## config.mk

```make
export PLATFORM = asap7
export DESIGN_NAME = urng_share_ctrl
export DESIGN_NICKNAME = d
export VERILOG_FILES = /design/src/rtl/urng_pkg.sv /design/src/rtl/urng_taus_core.sv /design/src/rtl/urng_share_ctrl.sv
export SDC_FILE = /design/constraint.sdc
export NUM_CORES = 1
export LEC_CHECK = 0
export BUFFER_PORTS_ARGS = -buffer_cell BUFx2_ASAP7_75t_R
export CORE_MARGIN = 1
export CORE_UTILIZATION = 32
export CORNER = BC
export CTS_CLUSTER_DIAMETER = 50
export DETAILED_ROUTE_END_ITERATION = 12
export SYNTH_ARGS = -nofsm -noshare
export SYNTH_HDL_FRONTEND = slang
export SYNTH_SLANG_ARGS = --single-unit
export TNS_END_PERCENT = 5
```

## constraint.sdc

```tcl
# times in ps, capacitances in fF
create_clock -name clock -period 720 [get_ports clock]
set_input_delay 144 -clock clock [delete_from_list [all_inputs] [get_ports clock]]
set_output_delay 144 -clock clock [all_outputs]
set_load 3 [all_outputs]
```

## src/rtl/urng_pkg.sv

```systemverilog
// Shared types and constants for the shared Tausworthe URNG controller.
package urng_pkg;

    typedef enum logic [1:0] {
        StIdle,
        StWarmup,
        StRun
    } urng_state_e;

    // Seeds loaded on reset
    localparam logic [31:0] Seed0Rst = 32'haa0aa0aa;
    localparam logic [31:0] Seed1Rst = 32'hb00b00bb;
    localparam logic [31:0] Seed2Rst = 32'hd00b00dd;

    // Per-component masks drop the bits that would degenerate each LFSR
    localparam logic [31:0] Mask0 = 32'hfffffffe;
    localparam logic [31:0] Mask1 = 32'hfffffff8;
    localparam logic [31:0] Mask2 = 32'hfffffff0;

    // Shift triplets (a, b, c) per component
    localparam int unsigned Sh0A = 13;
    localparam int unsigned Sh0B = 19;
    localparam int unsigned Sh0C = 12;
    localparam int unsigned Sh1A = 2;
    localparam int unsigned Sh1B = 25;
    localparam int unsigned Sh1C = 4;
    localparam int unsigned Sh2A = 3;
    localparam int unsigned Sh2B = 11;
    localparam int unsigned Sh2C = 17;

    // Smallest legal seed per component
    localparam logic [31:0] SeedMin0 = 32'd2;
    localparam logic [31:0] SeedMin1 = 32'd8;
    localparam logic [31:0] SeedMin2 = 32'd16;

endpackage

```

## src/rtl/urng_taus_core.sv

```systemverilog
// Three-component 32-bit Tausworthe generator state with seed load port.
// word_o is the combinational output of the current state.
module urng_taus_core
    import urng_pkg::*;
(
    input  logic        clock,
    input  logic        reset,
    input  logic        load_en_i,
    input  logic [1:0]  load_sel_i,
    input  logic [31:0] load_data_i,
    input  logic        adv_en_i,
    output logic [31:0] word_o
);

    logic [31:0] s0_q, s1_q, s2_q;
    logic [31:0] s0_d, s1_d, s2_d;
    logic [31:0] b0, b1, b2;

    // Next state: seed load takes precedence over an advance
    always_comb begin
        b0   = ((s0_q << Sh0A) ^ s0_q) >> Sh0B;
        b1   = ((s1_q << Sh1A) ^ s1_q) >> Sh1B;
        b2   = ((s2_q << Sh2A) ^ s2_q) >> Sh2B;
        s0_d = s0_q;
        s1_d = s1_q;
        s2_d = s2_q;
        if (load_en_i) begin
            unique case (load_sel_i)
                2'd0:    s0_d = load_data_i;
                2'd1:    s1_d = load_data_i;
                2'd2:    s2_d = load_data_i;
                default: ;
            endcase
        end else if (adv_en_i) begin
            s0_d = ((s0_q & Mask0) << Sh0C) ^ b0;
            s1_d = ((s1_q & Mask1) << Sh1C) ^ b1;
            s2_d = ((s2_q & Mask2) << Sh2C) ^ b2;
        end
    end

    // Generator state registers
    always_ff @(posedge clock or posedge reset) begin
        if (reset) begin
            s0_q <= Seed0Rst;
            s1_q <= Seed1Rst;
            s2_q <= Seed2Rst;
        end else begin
            s0_q <= s0_d;
            s1_q <= s1_d;
            s2_q <= s2_d;
        end
    end

    assign word_o = s0_q ^ s1_q ^ s2_q;

endmodule

```

## src/rtl/urng_share_ctrl.sv

```systemverilog
// Sequencing and round-robin sharing controller for one Tausworthe URNG.
// Optional word counter enabled by defining URNG_SHARE_STATS_EN.
module urng_share_ctrl
    import urng_pkg::*;
#(
    parameter int unsigned NUM_REQ       = 4,
    parameter int unsigned WARMUP_CYCLES = 16
) (
    input  logic               clock,
    input  logic               reset,
    input  logic               seed_wr_i,
    input  logic [1:0]         seed_sel_i,
    input  logic [31:0]        seed_data_i,
    input  logic               start_i,
    input  logic               stop_i,
    input  logic [NUM_REQ-1:0] req_i,
    output logic [NUM_REQ-1:0] gnt_o,
    output logic [31:0]        rand_data_o,
    output logic               rand_valid_o,
    output logic               ready_o,
    output logic               seed_err_o
`ifdef URNG_SHARE_STATS_EN
    ,
    input  logic               count_clr_i,
    output logic [31:0]        word_count_o
`endif
);

    localparam int unsigned PtrW       = $clog2(NUM_REQ);
    localparam logic [PtrW:0] NReq     = (PtrW + 1)'(NUM_REQ);
    localparam logic [PtrW-1:0] PtrRst = PtrW'(NUM_REQ - 1);
    localparam logic [15:0] WarmupInit = 16'(WARMUP_CYCLES);

    urng_state_e        state_q, state_d;
    logic [15:0]        cnt_q, cnt_d;
    logic [PtrW-1:0]    ptr_q, ptr_d;
    logic [NUM_REQ-1:0] gnt_q, gnt_d;
    logic [31:0]        rand_data_q, rand_data_d;
    logic               rand_valid_q, rand_valid_d;
    logic               ready_q, ready_d;
    logic               seed_err_q, seed_err_d;

    logic               load_en, adv_en;
    logic               seed_legal;
    logic [31:0]        word;

    logic [NUM_REQ-1:0] rot;
    logic [PtrW:0]      off, sum;
    logic               found;
    logic [PtrW-1:0]    win;

    urng_taus_core u_core (
        .clock       (clock),
        .reset       (reset),
        .load_en_i   (load_en),
        .load_sel_i  (seed_sel_i),
        .load_data_i (seed_data_i),
        .adv_en_i    (adv_en),
        .word_o      (word)
    );

    // Seed legality: each component needs a nonzero value in its unmasked bits
    always_comb begin
        seed_legal = 1'b0;
        unique case (seed_sel_i)
            2'd0:    seed_legal = (seed_data_i >= SeedMin0);
            2'd1:    seed_legal = (seed_data_i >= SeedMin1);
            2'd2:    seed_legal = (seed_data_i >= SeedMin2);
            default: seed_legal = 1'b0;
        endcase
    end

    // Round-robin pick: rotate requests so bit 0 is pointer+1, take first set bit
    always_comb begin
        rot   = NUM_REQ'({req_i, req_i} >> ({1'b0, ptr_q} + (PtrW + 1)'(1)));
        found = 1'b0;
        off   = '0;
        for (int j = 0; j < NUM_REQ; j++) begin
            if (!found && rot[j]) begin
                found = 1'b1;
                off   = (PtrW + 1)'(j);
            end
        end
        sum = {1'b0, ptr_q} + (PtrW + 1)'(1) + off;
        if (sum >= NReq) begin
            sum = sum - NReq;
        end
        win = sum[PtrW-1:0];
    end

    // FSM next state, grant and generator control
    always_comb begin
        state_d      = state_q;
        cnt_d        = cnt_q;
        ptr_d        = ptr_q;
        gnt_d        = '0;
        rand_data_d  = rand_data_q;
        rand_valid_d = 1'b0;
        seed_err_d   = seed_err_q;
        load_en      = 1'b0;
        adv_en       = 1'b0;

        unique case (state_q)
            StIdle: begin
                if (start_i && !stop_i) begin
                    seed_err_d = 1'b0;
                    cnt_d      = WarmupInit;
                    state_d    = (WARMUP_CYCLES == 0) ? StRun : StWarmup;
                end
                if (seed_wr_i) begin
                    if (seed_legal) begin
                        load_en = 1'b1;
                    end else begin
                        seed_err_d = 1'b1;
                    end
                end
            end
            StWarmup: begin
                if (seed_wr_i) begin
                    seed_err_d = 1'b1;
                end
                if (stop_i) begin
                    state_d = StIdle;
                end else begin
                    adv_en = 1'b1;
                    cnt_d  = cnt_q - 16'd1;
                    if (cnt_q == 16'd1) begin
                        state_d = StRun;
                    end
                end
            end
            StRun: begin
                if (seed_wr_i) begin
                    seed_err_d = 1'b1;
                end
                if (stop_i) begin
                    state_d = StIdle;
                end else if (found) begin
                    gnt_d        = {{(NUM_REQ - 1){1'b0}}, 1'b1} << win;
                    rand_data_d  = word;
                    rand_valid_d = 1'b1;
                    adv_en       = 1'b1;
                    ptr_d        = win;
                end
            end
            default: state_d = StIdle;
        endcase

        ready_d = (state_d == StRun);
    end

    // Control and output registers
    always_ff @(posedge clock or posedge reset) begin
        if (reset) begin
            state_q      <= StIdle;
            cnt_q        <= '0;
            ptr_q        <= PtrRst;
            gnt_q        <= '0;
            rand_data_q  <= '0;
            rand_valid_q <= 1'b0;
            ready_q      <= 1'b0;
            seed_err_q   <= 1'b0;
        end else begin
            state_q      <= state_d;
            cnt_q        <= cnt_d;
            ptr_q        <= ptr_d;
            gnt_q        <= gnt_d;
            rand_data_q  <= rand_data_d;
            rand_valid_q <= rand_valid_d;
            ready_q      <= ready_d;
            seed_err_q   <= seed_err_d;
        end
    end

    assign gnt_o        = gnt_q;
    assign rand_data_o  = rand_data_q;
    assign rand_valid_o = rand_valid_q;
    assign ready_o      = ready_q;
    assign seed_err_o   = seed_err_q;

`ifdef URNG_SHARE_STATS_EN
    logic [31:0] word_count_q, word_count_d;

    // Delivered-word counter, saturating; clear beats increment
    always_comb begin
        word_count_d = word_count_q;
        if (count_clr_i) begin
            word_count_d = '0;
        end else if (rand_valid_q && (word_count_q != 32'hffffffff)) begin
            word_count_d = word_count_q + 32'd1;
        end
    end

    // Counter register
    always_ff @(posedge clock or posedge reset) begin
        if (reset) begin
            word_count_q <= '0;
        end else begin
            word_count_q <= word_count_d;
        end
    end

    assign word_count_o = word_count_q;
`endif

endmodule

```

==> metrics.cfg, run 1 <==
[timing]
period_minus_slack_ps=448.4
timing.fmax_mhz=2230
setup_tns_ps=0
worstMarginPinSlew_ps=240.8
finClkSkew_ps=5.704
relSlewSlack_pct=24.75
period_share_pct=62.28
hold_viol_final=0
slew_viol_final=0
rsz0062_at_grt=false
setup_viol=0
setup_slack_ps=271.6

[logic_synthesis]
syn_avg_cell_area_um2=0.1513
yosysUniqueCellTypes=34
synthCells=895
yosysWarnings=1
yosysSeqAreaShare_pct=43.10
ys_ff_latch=154
synth_flop_cell=DFFASRHQNx1
synthesis.area_um2=135.4
synthArstFlopShare_pct=100.0

[floorplan]
initial_core_util_pct=32.60
dieArea_um2=509.5
die_x_um=22.57
ios=82
design.core.area_um2=415.5
die_h_um=22.57
rows=75

[power_and_ir_drop]
clock_power_share_pct=17.3
totalPowerFinal_mw=1.826
power_density_nw_per_um2=11870
power_frac_seq_pct=34.8
p_leak_nw=77.86
p_sw_share_pct=34.07
combPwrFrac_pct=48.0
internal_power_mw=1.204
irDropWorstVdd_v=0.002661
power_switching_mw=0.6220

[global_routing]
grt_pass1_wl_um=5019
grt_pass1_vias=8400
track_usage_pct=8.080
globalRouteOverflowTotal=0
grt_max_degree=118

[run_status]
outcome=completed

[drt]
vias=9523
routedWlPerCell_um=2.725
drt-initial-drc-count=442
drt-total-wl_um=3412
wl_m4_um=386
wl_m2_um=1333
highest_layer=M6
via_per_inst=7.606
drc=0
drt_pass1_iterations=4
wl_m3_um=1633
ant_nets=0

[final_layout]
seq_area_um2=58.38
fin_nets=1132
multi_input_area_um2=66.09
final_core_util_pct=37.01
num_antenna_cells=0
drive_above_1_share_pct=41.92
syn_to_final_growth_pct=13.54
nFillCells=2008

[placement]
dp_hpwl_um=2475
place_ws_ps=216.2
gp_congestion=0.5759
portBuffers=81

[worst_setup_path]
crit_path_end_kind=flip-flop
arrival_ps=505
critPathMaxFanout=117
critPathRequiredTime_ps=776
worst-setup-path-type=input pin to flip-flop
cp-start-kind=input pin

[cts]
cts_buffers=17
insertion_delay_ps=66
cts_sinks=154
ctsHtreeMaxLevel=4
cts_tree=done
ctsHoldBuffers=0
clk_pin_slew_worst_paths_ps=13
cts_root_buffer=BUFx4
clockBufferDepth=2
ctsResizeCount=0
post-cts-setup-buffer-count=0

[hold_path]
hold_class=flip-flop to flip-flop

[job]
max-cap-violations=0

state kept, by name, indices dropped and copies added (netlist names):
signal	cells
seed_err_o	1
u_core.s2_q	32
rand_valid_o	1
cnt_q	16
gnt_o	4
u_core.s0_q	32
rand_data_o	32
state_q	1
ready_o	1
ptr_q	2
u_core.s1_q	32
critical path, stage by stage:
cell     delay, ps
BUFx2           18
OR4x1           15
INVx1            5
OR4x1           47
INVx4           40
OR2x2           33
BUFx6f          42
AOI21x1         49
BUFx12          40
AO221x2         28
Yosys cell counts (12+ instances only):
master       instances  area [µm²]
OA21x2              40       4.082
AND2x2              88       7.698
INVx1              130       5.686
OA211x2             65       7.582
AND3x1              12       1.050
XNOR2x2             73       11.71
AO221x2             27       4.330
NAND2x1             39       3.412
NOR2x1              29       2.537
XOR2x2              43       6.896
AO221x1             69       10.06
BUFx2               48       3.499
DFFASRHQNx1        154       58.38
cell families after synthesis:
family / count (synthesis) / share of synthesized area (%)
and+or+nand+nor: 202 / 13.47
AOI/OAI and AO/OA: 227 / 21.50
other: 1 / 0.03229
xor gates and xnor gates: 116 / 13.74
adders and majority gates: 1 / 0.09688
buffers and inverters: 194 / 8.073
DFF: 154 / 43.10
area by class of cell:
type	instances	share of cell area, %
multi-input cells	546	42.97
flip-flops and latches	154	37.96
tie cells	154	4.380
repair buffers	85	4.238
inverters	131	3.773
well taps	150	2.844
clock buffers	20	2.607
clock inverters	12	1.223
placed cells by master, fill, tap and decap left out, drive strengths merged:
| master | netlist | routed |
|---|---|---|
| AND4 | 10 | 10 |
| NAND3 | 1 | 1 |
| AOI21 | 3 | 3 |
| OR3 | 3 | 3 |
| AND3 | 12 | 12 |
| AND5 | 5 | 5 |
| CKINVDC | 0 | 3 |
| OAI21 | 4 | 4 |
| OAI22 | 3 | 3 |
| BUF | 63 | 105 |
| OA211 | 65 | 65 |
| MAJ | 1 | 1 |
| AO22 | 4 | 4 |
| OA21 | 40 | 40 |
| OR4 | 9 | 9 |
| DFFASRHQN | 154 | 154 |
| AND2 | 88 | 88 |
| AO32 | 2 | 2 |
| AOI211 | 1 | 1 |
| NOR3 | 1 | 1 |
| AO21 | 8 | 8 |
| XOR2 | 43 | 43 |
| NOR2 | 29 | 29 |
| OR2 | 5 | 5 |
| NAND2 | 39 | 39 |
| XNOR2 | 73 | 73 |
| INV | 131 | 140 |
| AO221 | 96 | 96 |
| TIEHI | 1 | 154 |
| AO222 | 1 | 1 |
layer usage:
metal  up-vias  global-route usage, %
M5           2                  1.474
M1        3305                      -
M3         691                  15.69
M2        5461                  20.26
M6           0                      0
M7           -                      0
M4          64                  2.108
through the flow:
step / hold slack [ps] / cell area (µm²) / std cells
after floorplan: 43.30 / 142.1 / 1048
after global placement: 45.61 / 147.7 / 1219
after detailed placement: 45.64 / 147.9 / 1220
after CTS: 46.25 / 153.8 / 1252
after global routing: 47.64 / 153.8 / 1252
final: 46.03 / 153.8 / 1252
path summary, 6_finish.rpt:
kind | startpoint | to | slack [ps] | cells past startpoint
worst max-delay path | req_i[3] | u_core.s2_q[8] | 272 | 10
worst min-delay path | cnt_q[3] | cnt_q[3] | 46 | 1
worst max register to register | state_q[0] | u_core.s2_q[8] | 315 | 8
worst min register to register | cnt_q[3] | cnt_q[3] | 46 | 1
max in group asynchronous | reset | u_core.s2_q[17] | 443 | 3
min in group asynchronous | reset | gnt_o[0] | 108 | 2
power groups by stage:
stage	Combinational [mW]	Clock, mW	Sequential (mW)
after floorplan	0.764	0	0.615
after global placement	0.869	0	0.639
after detailed placement	0.874	0	0.641
after CTS	0.876	0.318	0.634
after global routing	0.908	0.329	0.644
final	0.876	0.315	0.634
Note: power is estimated with default switching activity, not from simulation.
==> run 2, diff against run 1 <==
- clock period: 720 -> 465 ps (I/O delays scaled with it)
==> metrics.cfg, run 2 (synthesized netlist as in run 1, its figures left out) <==
[run_status]
outcome=completed

[drt]
drt-total-wl_um=3517  ; +3.1%
ant_nets=0  ; unchanged
drc=0  ; unchanged
drt-initial-drc-count=376  ; -15%
routedWlPerCell_um=2.787  ; +2.3%
via_per_inst=7.517  ; -1.2%
vias=9486  ; -0.39%
drt_pass1_iterations=4  ; unchanged

[worst_setup_path]
cp-start-kind=flip-flop
crit_path_end_kind=flip-flop
path_cells=INVx1, OR4x1, INVx4, OR2x2, BUFx6f, AND2x2, AO221x2
cp_slowest_stage_delay_ps=55  ; +6 ps
arrival_ps=345  ; -160 ps
critPathRequiredTime_ps=515  ; -262 ps
critPathMaxFanout=116  ; -0.85%
slowest_stage=DFFASRHQNx1
worst-setup-path-type=flip-flop to flip-flop

[global_routing]
track_usage_pct=8.323  ; +0.24 points
grt_max_degree=117  ; -0.85%
grt_pass1_wl_um=5150  ; +2.6%
globalRouteOverflowTotal=0  ; unchanged
grt_pass1_vias=8303  ; -1.2%

[final_layout]
finalInstanceArea_um2=155.1  ; +0.88%
mostFrequentLayoutCells=DFFASRHQNx1 (154), TIEHIx1 (154), INVx1 (129)
fin_nets=1142  ; +0.88%
multi_input_area_um2=66.09  ; unchanged
nFillCells=1987  ; -1.0%
syn_to_final_growth_pct=14.54
drive_above_1_share_pct=42.45  ; +0.52 points
final_core_util_pct=37.34  ; +0.33 points
num_antenna_cells=0  ; unchanged
seq_area_um2=58.38  ; unchanged

[timing]
setup_viol=0  ; unchanged
period_share_pct=63.52
setup_tns_ps=0  ; unchanged
timing.fmax_mhz=3386
slew_viol_final=0  ; unchanged
worstMarginPinSlew_ps=165.5  ; -75.32 ps
relSlewSlack_pct=48.29  ; +24 points
rsz0062_at_grt=false
period_minus_slack_ps=295.4
hold_ws_ps=42.31  ; -3.717 ps
hold_viol_final=0  ; unchanged
finClkSkew_ps=5.100  ; -0.6036 ps

[floorplan]
rows=75  ; unchanged
die_h_um=22.57  ; unchanged
ios=82  ; unchanged
initial_core_util_pct=32.60  ; unchanged
die_x_um=22.57  ; unchanged
design.core.area_um2=415.5  ; unchanged
dieArea_um2=509.5  ; unchanged

[power_and_ir_drop]
power_density_nw_per_um2=18170  ; +53%
p_leak_nw=78.66  ; +1.0%
totalPowerFinal_mw=2.818  ; +54%
irDropWorstVdd_v=0.004424  ; +66%

[cts]
post-cts-setup-buffer-count=0  ; unchanged
cts_tree=done
ctsHoldBuffers=0  ; unchanged
clk_pin_slew_worst_paths_ps=13  ; about the same
cts_root_buffer=BUFx4
cts_buffers=17  ; unchanged
ctsHtreeMaxLevel=4  ; unchanged
insertion_delay_ps=65  ; about the same
clockBufferDepth=2  ; unchanged
ctsResizeCount=0  ; unchanged
cts_sinks=154  ; unchanged

[job]
max-cap-violations=0  ; unchanged

[placement]
portBuffers=81  ; unchanged
dp_hpwl_um=2563  ; +3.6%
postPlaceCellArea_um2=148.7  ; +0.57%
gp_congestion=0.6034  ; +4.8%

[hold_path]
hold_class=input pin to async pin

==> run 2: final cells by class <==
class                   instances  share of cell area [%]
clock buffers                  18                   2.321
clock inverters                14                   1.804
inverters                     131                   3.740
multi-input cells             546                   42.60
flip-flops and latches        154                   37.63
well taps                     150                   2.819
tie cells                     154                   4.342
repair buffers                 95                   4.746
==> run 2: final timing paths <==
kind	start	to	cells after the start	slack [ps]
worst max-delay path	state_q[0]	u_core.s2_q[24]	7	170
worst max register to register	state_q[0]	u_core.s2_q[24]	7	170
worst min register to register	cnt_q[3]	cnt_q[3]	1	46
max in group asynchronous	reset	u_core.s0_q[5]	3	289
worst min-delay path	reset	gnt_o[0]	2	42
min in group clock	cnt_q[3]	cnt_q[3]	1	46
==> run 2: per-stage QoR <==
step / instances / setup slack [ps]
2_1_floorplan: 1048 / 147.9
3_3_place_gp: 1229 / 114.2
3_5_place_dp: 1230 / 129.1
4_1_cts: 1262 / 184.9
5_1_grt: 1262 / 169.2
6_report: 1262 / 169.6
==> run 2: worst max-delay path, delay by kind of cell, from the launching register on <==
kind | cells | cell delay, ps
buffers and inverters | 3 | 68
DFF | 1 | 55
and+or+nand+nor | 3 | 100
AOI/OAI and AO/OA | 1 | 17
==> run 2: report_power, final <==
group / leakage, nW / total, mW / switching, mW / internal, mW
clock: 4.67 / 0.481 / 0.238 / 0.243
sequential: 17.4 / 0.984 / 0.232 / 0.751
combinational: 56.6 / 1.35 / 0.503 / 0.850
==> run 2: metal layers <==
| metal | wire length [µm] | up-vias | track usage, % |
|---|---|---|---|
| M7 | 0 | - | 0 |
| M6 | 0 | 0 | 0 |
| M5 | 81 | 0 | 1.720 |
| M4 | 496 | 84 | 3.047 |
| M3 | 1659 | 802 | 16.15 |
| M2 | 1281 | 5275 | 19.89 |
| M1 | - | 3325 | - |
==> run 3, diff against run 2 <==
- ABC_AREA: unset -> 1
- clock period: 465 -> 260 ps (I/O delays scaled with it)
==> metrics.cfg, run 3 <==
[worst_setup_path]
cp_slowest_stage_delay_ps=41  ; -13 ps
path_cells=BUFx6f, INVx4, NAND2x1, AOI21x1, NOR2x2, NAND2x2, OAI21x1, AND2x6, BUFx6f, NAND3x1, OAI21x1
arrival_ps=306  ; -39 ps
critPathRequiredTime_ps=313  ; -202 ps
worst-setup-path-type=flip-flop to flip-flop
critPathMaxFanout=16  ; -86%
slowest_stage=DFFASRHQNx1
crit_path_end_kind=flip-flop
cp-start-kind=flip-flop

[run_status]
outcome=completed

[final_layout]
num_antenna_cells=0  ; unchanged
mostFrequentLayoutCells=NOR2x1 (226), INVx1 (156), DFFASRHQNx1 (154), TIEHIx1 (154), OAI21x1 (109)
drive_above_1_share_pct=30.03  ; -12 points
final_common_cell=NOR2x1
syn_to_final_growth_pct=16.14
final_core_util_pct=37.82  ; +0.49 points
fin_nets=1412  ; +24%

[placement]
place_ws_ps=5.347  ; -123.7 ps
portBuffers=81  ; unchanged
dp_hpwl_um=2962  ; +16%
gp_congestion=0.5984  ; -0.83%

[logic_synthesis]
synthCells=1114  ; +24%
post-synth-top-area-fraction_pct=36.13  ; -7.0 points
yosysWarnings=1  ; unchanged
synth_area_leaders=DFFASRHQNx1 (36%), NOR2x1 (12%), OAI21x1 (7.9%)
synthArstFlopShare_pct=100.0  ; unchanged
yosysSeqAreaShare_pct=36.13  ; -7.0 points
yosysUniqueCellTypes=31  ; -8.8%
yosysMostFrequentCell=NOR2x1
synth_commonest_cells=NOR2x1 (226), INVx1 (158), DFFASRHQNx1 (154)
synth_flop_cell=DFFASRHQNx1
synth_top_area_cell=DFFASRHQNx1
syn_avg_cell_area_um2=0.1450  ; -4.2%
ys_ff_latch=154  ; unchanged
synthesis.area_um2=161.6  ; +19%

[floorplan]
design.core.area_um2=496.2  ; +19%
rows=82  ; +9.3%
die_h_um=24.47  ; +8.4%
dieArea_um2=598.8  ; +18%
die_x_um=24.47  ; +8.4%
initial_core_util_pct=32.57  ; about the same
ios=82  ; unchanged

[timing]
setup_tns_ps=0  ; unchanged
period_minus_slack_ps=253.3  ; -42.01 ps
period_share_pct=97.44  ; +34 points
setup_viol=0  ; unchanged
hold_viol_final=0  ; unchanged
timing.fmax_mhz=3947  ; +17%
finClkSkew_ps=6.695  ; +1.595 ps
hold_ws_ps=14.22  ; -28.09 ps
slew_viol_final=0  ; unchanged
rsz0062_at_grt=true
relSlewSlack_pct=63.04  ; +15 points
worstMarginPinSlew_ps=118.3  ; -47.21 ps
setup_slack_ps=6.654  ; -163.0 ps

[drt]
vias=10290  ; +8.5%
drt_pass1_iterations=4  ; unchanged
drt-total-wl_um=3767  ; +7.1%
drc=0  ; unchanged
routedWlPerCell_um=2.437  ; -13%
drt-initial-drc-count=194  ; -48%
via_per_inst=6.656  ; -11%
ant_nets=0  ; unchanged

[cts]
cts_buffers=17  ; unchanged
ctsHtreeMaxLevel=4  ; unchanged
ctsHoldBuffers=0  ; unchanged
cts_root_buffer=BUFx8
clockBufferDepth=2  ; unchanged
clk_pin_slew_worst_paths_ps=10  ; -2 ps
insertion_delay_ps=63  ; -2 ps
cts_tree=done
cts_sinks=154  ; unchanged

[hold_path]
hold_class=input pin to async pin

[global_routing]
grt_pass1_wl_um=5562  ; +8.0%
grt_max_degree=35  ; -70%
grt_pass1_vias=9341  ; +13%
globalRouteOverflowTotal=0  ; unchanged
track_usage_pct=7.768  ; -0.55 points

[job]
max-cap-violations=0  ; unchanged

[power_and_ir_drop]
irDropWorstVdd_v=0.01104  ; +150%
totalPowerFinal_mw=6.312  ; +120%
p_leak_nw=106.9  ; +36%
power_density_nw_per_um2=33640  ; +85%

## run 3: cell types whose count changed in the layout (fill, tap and decap cells not counted), sizes merged, moves of 47 or more
cell   change
AO221     -96
NAND3     +97
NOR2     +200
OAI21    +105
OA211     -65
BUF       +47
## run 3: worst max-delay path, delay by kind of cell, from the launching register on
kind	cells	cell delay [ps]
AOI/OAI and AO/OA	3	37
buffers and inverters	3	53
DFF	1	41
and+or+nand+nor	5	92
## run 3: power breakdown
| part | internal [mW] | switching [mW] | leakage [nW] |
|---|---|---|---|
| Clock | 0.687 | 0.436 | 6.79 |
| Sequential | 1.23 | 0.425 | 16.6 |
| Combinational | 1.78 | 1.75 | 83.5 |
| Total | 3.70 | 2.61 | 107 |
## run 3: final cells by class
cell class	instances	area [µm²]
clock inverters	11	1.210
clock buffers	21	6.022
multi-input cells	743	90.34
fillers	2363	308.5
tie cells	154	6.736
flip-flops and latches	154	58.38
repair buffers	139	13.08
inverters	160	7.115
well taps	164	4.782
## run 3: final timing paths
path / start / slack, ps / end / cells after the start
max in group asynchronous: reset / 164 / u_core.s1_q[0] / 3
hold reg to reg: cnt_q[4] / 43 / cnt_q[4] / 1
hold / removal: reset / 14 / u_core.s2_q[13] / 2
min in group clock: seed_wr_i / 16 / seed_err_o / 3
setup / recovery: ptr_q[0] / 7 / u_core.s1_q[15] / 11
setup reg to reg: ptr_q[0] / 7 / u_core.s1_q[15] / 11
## run 3: cell families after synthesis
family / share of synthesized area (%)
buf+inv: 8.130
compound gates: 12.40
simple gates: 32.69
other cells: 0.02707
flops: 36.13
xor+xnor: 10.62
## run 3: through the flow
step	instance area, µm²	cells
2_1_floorplan	168.3	1267
4_1_cts	187.5	1546
5_1_grt	187.7	1546
3_5_place_dp	180.3	1514
6_report	187.7	1546
3_3_place_gp	180.3	1514
## run 3: timing repair
item | 4_1_cts | 5_1_grt
endpoints found under the setup margin | 0 | 76
setup buffers | 0 | 0
resized for setup | 0 | 8
## run 3: routing by layer
layer | global-route usage (%) | vias up | routed length, µm
M3 | 15.65 | 518 | 1868
M5 | 2.352 | 2 | 117
M7 | 0 | - | 3
M4 | 1.515 | 93 | 227
M2 | 18.37 | 5904 | 1551
M1 | - | 3771 | -
M6 | 0 | 2 | 0
